File: config.mk
export PLATFORM = ihp-sg13g2
export DESIGN_NAME = inst_mem_loader
export DESIGN_NICKNAME = d
export VERILOG_FILES = /design/src/rtl/mips_pkg.sv /design/src/rtl/word_assembler.sv /design/src/rtl/inst_mem_loader.sv
export SDC_FILE = /design/constraint.sdc
export NUM_CORES = 1
export LEC_CHECK = 0
export BUFFER_PORTS_ARGS = -buffer_cell sg13g2_buf_2
export CORE_ASPECT_RATIO = 0.5
export CORE_UTILIZATION = 60
export DETAILED_ROUTE_END_ITERATION = 10
export GPL_TIMING_DRIVEN = 0
export PLACE_DENSITY = 0.91
export SKIP_CTS_REPAIR_TIMING = 1
export SYNTH_ARGS = -nofsm -noshare
export SYNTH_HDL_FRONTEND = slang
export SYNTH_HIERARCHICAL = 1
export SYNTH_SLANG_ARGS = --single-unit
File: constraint.sdc
create_clock -name clk -period 4.5 [get_ports clk]
set_clock_uncertainty 0.2 [all_clocks]
set_input_delay 0.45 -clock clk [delete_from_list [all_inputs] [get_ports clk]]
set_output_delay 0.45 -clock clk [all_outputs]
set_load 0.005 [all_outputs]
File: src/rtl/mips_pkg.sv
// Shared definitions for the MIPS core slice: instruction memory geometry and
// the state encoding of the instruction-memory loader.
package mips_pkg;

  localparam int INST_DEPTH_LOG2 = 8;

  localparam logic [1:0] LDR_LEN  = 2'd0;
  localparam logic [1:0] LDR_DATA = 2'd1;
  localparam logic [1:0] LDR_DONE = 2'd2;
  localparam logic [1:0] LDR_ERR  = 2'd3;

  typedef enum logic [1:0] {
    ST_LEN  = LDR_LEN,
    ST_DATA = LDR_DATA,
    ST_DONE = LDR_DONE,
    ST_ERR  = LDR_ERR
  } ldr_state_t;

endpackage

File: src/rtl/word_assembler.sv
// Packs four bytes, most significant first, into a 32-bit word. word_valid and
// word_out are combinational on the 4th byte so the caller can register them.
module word_assembler (
  input  logic        clk,
  input  logic        reset,
  input  logic        clear,
  input  logic [7:0]  byte_in,
  input  logic        byte_valid,
  output logic [31:0] word_out,
  output logic        word_valid
);

  logic [23:0] shift_q;
  logic [1:0]  cnt_q;

  assign word_valid = byte_valid && !clear && (cnt_q == 2'd3);
  assign word_out   = {shift_q, byte_in};

  // NOTE: state registers use non-blocking (<=) so every flop samples the
  // pre-edge value of its neighbours regardless of statement order.
  always_ff @(posedge clk) begin
    if (reset || clear) begin
      shift_q <= '0;
      cnt_q   <= '0;
    end else if (byte_valid) begin
      shift_q <= {shift_q[15:0], byte_in};
      cnt_q   <= cnt_q + 2'd1;
    end
  end

endmodule

File: src/rtl/inst_mem_loader.sv
// Loads a length-prefixed big-endian program from a UART byte stream into the
// instruction RAM and holds the CPU in reset until the load has completed.
module inst_mem_loader
  import mips_pkg::*;
#(
  parameter int DEPTH_LOG2     = INST_DEPTH_LOG2,
  parameter int TIMEOUT_CYCLES = 100000000
) (
  input  logic        clk,
  input  logic        reset,
  input  logic [7:0]  rx_data,
  input  logic        rx_valid,
  input  logic        reload,
  output logic        wr_en,
  output logic [31:0] wr_addr,
  output logic [31:0] wr_data,
  output logic        cpu_hold,
  output logic        load_done,
  output logic        load_err
);

  localparam int          IDX_W     = DEPTH_LOG2 + 1;
  localparam int          TO_W      = $clog2(TIMEOUT_CYCLES + 1);
  localparam logic [31:0] MAX_WORDS = 32'(1) << DEPTH_LOG2;
  localparam logic [TO_W-1:0] TO_LAST = TO_W'(TIMEOUT_CYCLES - 1);

  ldr_state_t       state, state_next;
  logic [IDX_W-1:0] word_idx, n_words;
  logic [TO_W-1:0]  to_cnt;
  logic             started;
  logic             accept, asm_clear, counting, timed_out;
  logic [31:0]      word_out;
  logic             word_valid;

  // Bytes arriving after the last word of the frame are dropped, not assembled.
  assign accept    = rx_valid && !reload &&
                     (state == ST_LEN || (state == ST_DATA && word_idx != n_words));
  assign asm_clear = reload || state == ST_DONE || state == ST_ERR;
  assign counting  = (state == ST_LEN && started) || state == ST_DATA;
  assign timed_out = counting && !rx_valid && to_cnt == TO_LAST;

  word_assembler u_asm (
    .clk        (clk),
    .reset      (reset),
    .clear      (asm_clear),
    .byte_in    (rx_data),
    .byte_valid (accept),
    .word_out   (word_out),
    .word_valid (word_valid)
  );

  always_ff @(posedge clk) begin
    if (reset) state <= ST_LEN;
    else       state <= state_next;
  end

  // NOTE: state_next gets a default before the case so no path leaves it
  // unassigned, which would otherwise infer a latch.
  always_comb begin
    state_next = state;
    if (reload) begin
      state_next = ST_LEN;
    end else begin
      case (state)
        ST_LEN: begin
          if (word_valid) begin
            if (word_out == 32'd0)          state_next = ST_DONE;
            else if (word_out > MAX_WORDS)  state_next = ST_ERR;
            else                            state_next = ST_DATA;
          end else if (timed_out) begin
            state_next = ST_ERR;
          end
        end
        ST_DATA: begin
          if (word_idx == n_words) state_next = ST_DONE;
          else if (timed_out)      state_next = ST_ERR;
        end
        default: state_next = state;
      endcase
    end
  end

  always_ff @(posedge clk) begin
    if (reset) begin
      word_idx  <= '0;
      n_words   <= '0;
      started   <= 1'b0;
      to_cnt    <= '0;
      wr_en     <= 1'b0;
      wr_addr   <= '0;
      wr_data   <= '0;
      cpu_hold  <= 1'b1;
      load_done <= 1'b0;
      load_err  <= 1'b0;
    end else begin
      wr_en     <= 1'b0;
      cpu_hold  <= (state_next != ST_DONE);
      load_done <= (state_next == ST_DONE);
      load_err  <= (state_next == ST_ERR);
      if (reload) begin
        word_idx <= '0;
        n_words  <= '0;
        started  <= 1'b0;
        to_cnt   <= '0;
      end else begin
        if (rx_valid || !counting) to_cnt <= '0;
        else                       to_cnt <= to_cnt + 1'b1;

        if (state == ST_LEN && accept) started <= 1'b1;

        if (state == ST_LEN && word_valid) begin
          n_words  <= word_out[IDX_W-1:0];
          word_idx <= '0;
          started  <= 1'b0;
        end

        // The write strobe is registered, so a reload arriving next cycle
        // cannot cancel a word that has already been assembled.
        if (state == ST_DATA && word_valid) begin
          wr_en    <= 1'b1;
          wr_addr  <= 32'({word_idx[DEPTH_LOG2-1:0], 2'b00});
          wr_data  <= word_out;
          word_idx <= word_idx + 1'b1;
        end
      end
    end
  end

endmodule

* Word-level counts from Yosys, hierarchy flattened
Cells that the tools add are included.
Operators by class: reductions and logical operators 28, equal/unequal tests 10, bitwise logic cells 1, order comparisons 1, multiplexer cells 10, add/sub/neg operators 3
Operators by type and width (number):
- $gt A32 B9 Y1 const B | 1
- $logic_not A32 Y1 | 1
- $add A27 B1 Y27 const B | 1
- $eq A27 B27 Y1 const B | 1
- $mux W9 | 2
- $mux W2 | 6
- $logic_and A1 B1 Y1 | 11
- $eq A2 B2 Y1 const B | 5
- $add A9 B1 Y9 const B | 1
- $eq A9 B9 Y1 | 1
- $ne A9 B9 Y1 | 1
- $logic_or A1 B1 Y1 | 6
- $reduce_or A3 Y1 | 2
- $logic_not A1 Y1 | 4
- $pmux W2 S2 | 1
- $add A2 B1 Y2 const B | 1
- $eq A2 B1 Y1 const B | 1
- $logic_not A2 Y1 | 1
- $ne A2 B2 Y1 const B | 1
- $reduce_and A2 Y1 | 1
- $reduce_bool A2 Y1 | 1
- $reduce_or A2 Y1 | 1
- $mux W1 | 1
- $not A1 Y1 | 1
Storage, ports and cells: bits in registers 118, output and inout bits 68, bits of input ports 12, word-level logic and storage cells 66

* Longest topological paths before layout
Gate-level depths: netlist of the first run.
word-level depth 10, mapped depth 13, mapped depth without buffers 12

* Modules after synthesis
Netlist of the first run, hierarchy kept.
Modules (own cells, without submodules):
- inst_mem_loader | times used 1, area an instance 7892.6 µm², cells each 472, seq. area each 4507.0 µm²
- word_assembler | times used 1, area an instance 2387.8 µm², cells each 124, seq. area each 1273.7 µm²

* Least setup slack after synthesis of the first run
Ideal clock, no wire load.
path type in2reg, start point in reload, end point reg word_idx[7], setup time 0.125 ns, stages on the path 11, required time 4.175 ns, path buffers 1, setup slack 2.302 ns, arrival 1.874 ns, path through nor2_1 and3_1 buf_8 nand2_1 nor3_1 nor2b_1 and4_1 and4_1 nand2_1 xor2_1 nor2_1
On the way: cells in the longest elaborated chain, start to end 7, elaborated cells between the ends (all ways) 13, classes of those cells mux (1); reduce/logical (12)
Ends and longest elaborated chain:
- start, declared | RTL line inst_mem_loader.sv:13 | input logic reload,
- $logic_not A1 Y1 (*) | RTL line inst_mem_loader.sv:36 | assign accept = rx_valid && !reload &&
- $logic_and A1 B1 Y1 (*) (2 in a row) | RTL line inst_mem_loader.sv:36
- net accept | RTL line inst_mem_loader.sv:31 | logic accept, asm_clear, counting, timed_out;
- $logic_and A1 B1 Y1 (*) (2 in a row) | RTL line word_assembler.sv:16 | assign word_valid = byte_valid && !clear && (cnt_q == 2'd3);
- net word_valid | RTL line inst_mem_loader.sv:33 | logic word_valid;
- $logic_and A1 B1 Y1 (on tied branches) | RTL line inst_mem_loader.sv:119, inst_mem_loader.sv:111
- $mux W9 / $reduce_bool A2 Y1 (equally long branches)
- end signal, assigned | RTL line inst_mem_loader.sv:123 | word_idx <= word_idx + 1'b1;
- end, declared | RTL line inst_mem_loader.sv:28 | logic [IDX_W-1:0] word_idx, n_words;
Mark *: on every way through the listed nets, which the timed path passes. The rest lies on a longest branch. A chain may end at the register's enable or synchronous reset.

* Worst setup path after layout of the first run
start point reg word_idx[7], end point reg wr_addr[2]
On the way: cells in the longest elaborated chain, start to end 8
Ends and longest elaborated chain:
- $ne A9 B9 Y1 | RTL line inst_mem_loader.sv:37 | (state == ST_LEN || (state == ST_DATA && word_idx != n_words));
- $logic_and A1 B1 Y1 | RTL line inst_mem_loader.sv:37
- $logic_or A1 B1 Y1 | RTL line inst_mem_loader.sv:37
- $logic_and A1 B1 Y1 | RTL line inst_mem_loader.sv:36
- net accept | RTL line inst_mem_loader.sv:31
- $logic_and A1 B1 Y1 (2 in a row) | RTL line word_assembler.sv:16
- net word_valid | RTL line inst_mem_loader.sv:33
- $logic_and A1 B1 Y1 | RTL line inst_mem_loader.sv:119 | if (state == ST_DATA && word_valid) begin
- $reduce_and A2 Y1 (no line)
- end signal, assigned | RTL line inst_mem_loader.sv:121 | wr_addr <= 32'({word_idx[DEPTH_LOG2-1:0], 2'b00});
- end, declared | RTL line inst_mem_loader.sv:15 | output logic [31:0] wr_addr,
The timed path passes the listed nets, and every way through them passes these cells.

==> results.json, run 1 <==
{
  "synth.mux.area_fraction": 0,
  "max_freq_ghz": 0.3534,
  "p_leak_nw": 313.8,
  "tap_cells": 0,
  "violations": "fanout limit",
  "critPathMaxStageDelay_ps": 410,
  "routedWlPerCell_um": 24.28,
  "wl_metal3_um": 7881,
  "wl_metal2_um": 11760,
  "antennaDiodeCount": 0,
  "synth_cell_type_count": 31,
  "instances_no_fill": 875,
  "drc": 0,
  "synth_comb_area_leader": "simple AND/OR/NAND/NOR gates",
  "track_usage": 0.1032,
  "min_to": "u_asm/shift_q[3]",
  "rr_worst_depth": 13,
  "vdd_ir_drop_max_mv": 3.812,
  "end_kind": "flip-flop",
  "crit_chain": "xor2_1 > nor4_1 > nand4_1 > and3_1 > buf_8 > nand2_1 > nor3_1 > inv_1 > nor3_1 > buf_1 > buf_1 > nand2_1 > a21oi_1",
  "p_sw_frac": 0.1581,
  "p_int_mw": 2.506,
  "reg2reg_slack_ps": 1670,
  "via_per_inst": 5.554,
  "htree_levels": 5,
  "fanout_violations": 1,
  "crit_slowest_cell": "nor3_1",
  "p_comb_frac": 0.023,
  "cp_top_family": "simple AND/OR/NAND/NOR gates",
  "clk_latency_ps": 370,
  "finalHoldViolCount": 0,
  "min_path_type": "input pin to flip-flop",
  "min_from": "rx_data[3]",
  "required_ps": 4520,
  "synth_compound_area_frac": 0.08101,
  "seq_area_frac_synth": 0.5623,
  "fin_crit_ps": 2830,
  "share_seq_of_total_power": 0.479,
  "dr.pass1.iters": 5,
  "pwr-share-clk": 0.499,
  "dieArea_sq_um": 28080,
  "r2r-start": "word_idx[7]",
  "root_buffer": "buf_8",
  "final_nets": 879,
  "ys_ff_latch": 118,
  "critPathKind": "flip-flop to flip-flop",
  "slew_violations": 0,
  "num_rows": 24,
  "grt-ovfl-total": 0,
  "wl_um": 21250,
  "routed-wl-metal4_um": 1532,
  "syn_area_per_cell_sq_um": 17.25,
  "pin_count": 80,
  "tightestPinTransition_ps": 448.2,
  "synthToLayoutAreaGrowth_pct": 31.66,
  "grt_start_max_net_pins": 17,
  "cp-start-kind": "flip-flop",
  "antenna_found_initial": 0,
  "floorplan.initialDensity": 0.6132,
  "setup_viol": 0,
  "dp_cells": 816,
  "path_buf_inv": 4,
  "portBuffers": 55,
  "fin_setup_tns_ps": 0,
  "outcome": "finished with violations",
  "clock_path_buffers": 3,
  "placed_area_sq_um": 11980,
  "synth_xor_area_frac": 0.06354,
  "cts_tree": "built",
  "netlist_area_sq_um": 10280,
  "fp.coreArea_sq_um": 16770,
  "grt_pass1_vias": 4945,
  "max_cap_viol_count": 0,
  "switching_power_mw": 0.4707,
  "chipHeight_um": 127.6,
  "first_iter_violations": 409,
  "cts_made_buffers": 49,
  "crit_fanout": 8,
  "yosysWarnings": 4,
  "path_clk_slew_ps": 20,
  "ant_nets": 0,
  "critical_path_arrival_ps": 2850,
  "hold-path-cell-count": 3,
  "place.gp.congestion": 0.4946,
  "totalPowerFinal_mw": 2.977,
  "grt_setup_unrepaired": "no",
  "reg2reg_to": "wr_addr[2]",
  "via_count": 4860,
  "drive_gt1_frac": 0.1543,
  "hpwl_um": 13850,
  "finalCritPeriodShare": 0.6288,
  "p_per_area_nw_per_um2": 220.0,
  "die_x_um": 220.1,
  "cts_sinks": 118,
  "synth-main-ff-cell": "dfrbpq_1",
  "final_cell_area_sq_um": 13540,
  "syn_inst": 596,
  "max_slew_margin": 0.8213,
  "synth_simple_gate_area_frac": 0.2226,
  "grt_pass1_wl_um": 33420
}
[sequential cells by signal (all words and copies together) (netlist names)]
| signal | count |
|---|---|
| wr_addr | 8 |
| started | 1 |
| cpu_hold | 1 |
| wr_en | 1 |
| u_asm/cnt_q | 2 |
| word_idx | 9 |
| n_words | 9 |
| state | 2 |
| to_cnt | 27 |
| load_err | 1 |
| wr_data | 32 |
| u_asm/shift_q | 24 |
| load_done | 1 |
[worst register-to-register path, stage by stage, from the launching register on]
cell and delay (ps):
dfrbpq_1 270, xor2_1 180, nor4_1 100, nand4_1 80
and3_1 150, buf_8 100, nand2_1 80, nor3_1 310
inv_1 220, nor3_1 410, buf_1 180, buf_1 200
nand2_1 100, a21oi_1 90
[cell usage after synthesis, types with 2 or more instances]
library cell  number  area share
nor2_2             2      0.0021
nand2_1          140       0.099
nor3_1             5      0.0044
xor2_1            30       0.042
dfrbpq_1         118        0.56
nand3b_1           2      0.0025
nor4_1            10       0.011
and3_1             3      0.0037
nor2_1            50       0.035
buf_4              2      0.0028
buf_1             52       0.037
nand2b_1          27       0.024
buf_16             3       0.013
nand3_1           14       0.012
a21oi_2           18       0.025
tiehi              2      0.0014
or2_1              6      0.0053
a21oi_1           59       0.052
nor2b_1            3      0.0026
or3_1              2      0.0025
xnor2_1           15       0.021
and4_1             3      0.0042
and2_1             3      0.0026
inv_1              8      0.0042
nand4_1            9      0.0095
buf_8              5       0.011
[layout by cell type (no fill, tap or decap), types with 5 or more instances in the layout]
master      n
a21oi_1    59
a21oi_2    18
buf_1      78
buf_16     19
buf_2      55
buf_8      38
dfrbpq_1  118
inv_1      18
nand2_1   140
nand2b_1   27
nand3_1    14
nand4_1     9
nor2_1     50
nor3_1      5
nor4_1     10
or2_1       6
tiehi     118
tielo      24
xnor2_1    15
xor2_1     30
[layout make-up]
type / instances / area, sq um
Tie cell: 142 / 1031
Timing Repair Buffer: 81 / 687.7
Sequential cell: 118 / 5781
Fill cell: 582 / 3230
Multi-Input combinational cell: 405 / 3774
Clock inverter: 10 / 54.43
Inverter: 8 / 43.55
Buffer: 62 / 660.4
Clock buffer: 49 / 1504
[kinds of logic after synthesis]
| kind of cell | after synthesis |
|---|---|
| AO/OA/AOI/OAI | 80 |
| XOR/XNOR | 45 |
| buffers and inverters | 70 |
| other | 3 |
| flip-flops | 118 |
| AND/OR/NAND/NOR | 280 |
[worst max path at each step]
stage | startpoint | end | slack (ps) | depth (start not counted)
5_1_grt | word_idx[7] | wr_addr[2] | 1440 | 13
3_5_place_dp | reload | wr_addr[2] | 1800 | 12
6_report | word_idx[7] | wr_addr[2] | 1670 | 13
2_1_floorplan | reload | word_idx[7] | 2300 | 11
4_1_cts | word_idx[7] | wr_addr[2] | 1650 | 13
3_3_place_gp | reload | wr_addr[5] | 1940 | 11
[routing by layer]
metal / global-route usage / vias to the layer above / share of wire
Metal1: - / 2422 / -
Metal2: 0.2866 / 2187 / 0.55
Metal3: 0.1396 / 240 / 0.37
Metal4: 0.006188 / 11 / 0.072
Metal5: 0 / - / 0.0035
[metrics by stage]
step	utilization	hold slack, ps	worst slack [ps]
2_1_floorplan	-	62.49	2302
3_3_place_gp	0.7031	77.77	1939
3_5_place_dp	0.7144	81.53	1802
4_1_cts	0.8074	53.41	1648
5_1_grt	0.8074	44.66	1437
6_report	0.8074	71.59	1670
[power groups by stage]
stage	registers [mW]	logic, mW	clock network, mW
5_1_grt	1.42	0.0745	1.55
3_5_place_dp	1.44	0.0611	0
4_1_cts	1.43	0.0625	1.49
2_1_floorplan	1.44	0.0464	0
6_report	1.43	0.0675	1.48
3_3_place_gp	1.44	0.0578	0
No activity file was read; power rests on OpenSTA's default activity.
==> run 2: changes to the inputs <==
- CORE_UTILIZATION: 60 -> 52
- PLACE_DENSITY: 0.91 -> 0.84
- clock period: 4.5 -> 2.33 ns (I/O delays scaled with it)
==> results.json, run 2 (synthesized netlist as in run 1, its figures left out) <==
{
  "outcome": "finished with violations",
  "violations": "fanout limit",
  "largest-register": "wr_data",
  "place.gp.congestion": 0.4638,
  "routedWlPerCell_um": 24.70,
  "critical_path_arrival_ps": 2340,
  "crit_fanout": 8,
  "synthToLayoutAreaGrowth_pct": 34.57,
  "fin_setup_tns_ps": 0,
  "grt_pass1_wl_um": 32150,
  "slew_violations": 0,
  "htree_levels": 5,
  "fin_crit_ps": 2295,
  "pin_count": 80,
  "drive_gt1_frac": 0.1756,
  "grt-ovfl-total": 0,
  "drc": 0,
  "floorplan.initialDensity": 0.5488,
  "first_iter_violations": 415,
  "grt_start_max_net_pins": 17,
  "setup_viol": 0,
  "placed_area_sq_um": 11980,
  "reg2reg_slack_ps": 30,
  "p_leak_nw": 410.5,
  "die_x_um": 233.8,
  "hpwl_um": 15050,
  "dr.pass1.iters": 4,
  "antennaDiodeCount": 0,
  "vdd_ir_drop_max_mv": 19.50,
  "clock_path_buffers": 3,
  "final_nets": 898,
  "grt_pass1_vias": 4747,
  "fanout_violations": 1,
  "root_buffer": "buf_8",
  "fillCellCount": 779,
  "min_path_type": "input pin to flip-flop",
  "cts_made_buffers": 49,
  "largest_reg_flops": 32,
  "track_usage": 0.08894,
  "holdWs_ps": 56.40,
  "critPathKind": "flip-flop to flip-flop",
  "cts_tree": "built",
  "cts_sinks": 118,
  "biggestRegsByFlops": "wr_data (32), to_cnt (27), u_asm/shift_q (24)",
  "path_clk_slew_ps": 30,
  "cp-start-kind": "flip-flop",
  "via_per_inst": 5.498,
  "dieArea_sq_um": 31430,
  "via_count": 4915,
  "fp.coreArea_sq_um": 18730,
  "clk_latency_ps": 370,
  "antenna_found_initial": 0,
  "max_freq_ghz": 0.4356,
  "wl_um": 22090,
  "final_common_cell": "nand2_1",
  "end_kind": "flip-flop",
  "final_cell_area_sq_um": 13830,
  "max_cap_viol_count": 0,
  "portBuffers": 55,
  "ant_nets": 0,
  "num_rows": 25,
  "tightestPinTransition_ps": 302.7,
  "finalHoldViolCount": 0,
  "chipHeight_um": 134.4,
  "p_per_area_nw_per_um2": 415.7,
  "finalCritPeriodShare": 0.9852,
  "required_ps": 2370,
  "final_cell_mix": "140 x nand2_1, 118 x tiehi, 110 x dfrbpq_1, 77 x buf_1, 64 x buf_2",
  "max_slew_margin": 0.8793,
  "tap_cells": 0
}
## run 2: cell count changes in the layout (fill, tap and decap cells not counted), moves of 2 or more
cell / change
buf_2: +9
dlygate4sd3_1: +11
nor3_2: +2
dfrbpq_1: -8
nor3_1: -2
dfrbpq_2: +8
## run 2: critical path, cell delays in order, from the launching register on
cell and delay (ps):
dfrbpq_2 250, xor2_1 140, nor3_1 80, nand4_1 90
and3_1 160, buf_8 100, nand2_1 90, nor3_2 190
inv_1 130, nor2_1 220, buf_2 200, nand3_1 100
nand3_1 130, or2_1 100
## run 2: power by group
part           switching (mW)  total, mW  internal [mW]
clock                   0.809       2.85           2.04
sequential            0.00381       2.75           2.75
combinational          0.0872      0.145         0.0581
total                   0.900       5.75           4.85
## run 2: worst paths after layout
kind	endpoint	depth (start not counted)	startpoint
setup / recovery	cpu_hold	13	word_idx[0]
hold / removal	to_cnt[26]	5	rx_valid
setup reg to reg	cpu_hold	13	word_idx[0]
hold reg to reg	wr_data[31]	2	wr_data[31]
## run 2: through the flow
stage	total power, mW	setup WS (ps)	instances	utilization
2_1_floorplan	2.862	227.5	735	-
3_3_place_gp	2.886	-163.4	790	0.6292
3_5_place_dp	2.893	-216.4	816	0.6393
4_1_cts	5.730	-265.0	875	0.7225
5_1_grt	5.897	-86.69	894	0.7385
6_report	5.751	34.51	894	0.7385
## run 2: final cells by class
type	instances	area, sq um	share of cell area
buffer	62	660.4	0.04774
clock buffer	49	1504	0.1087
clock inverter	10	54.43	0.003934
inverter	8	43.55	0.003148
multi-input combinational	405	3805	0.2750
sequential	118	5795	0.4189
tie	142	1031	0.07449
timing repair buffer	100	941.7	0.06807
## run 2: metal layers
metal / track usage / up-vias / routed length, um
Metal1: - / 2451 / -
Metal2: 0.2365 / 2245 / 12140
Metal3: 0.1299 / 219 / 8593
Metal4: 0.003017 / 0 / 1354
Metal5: 0 / - / 0
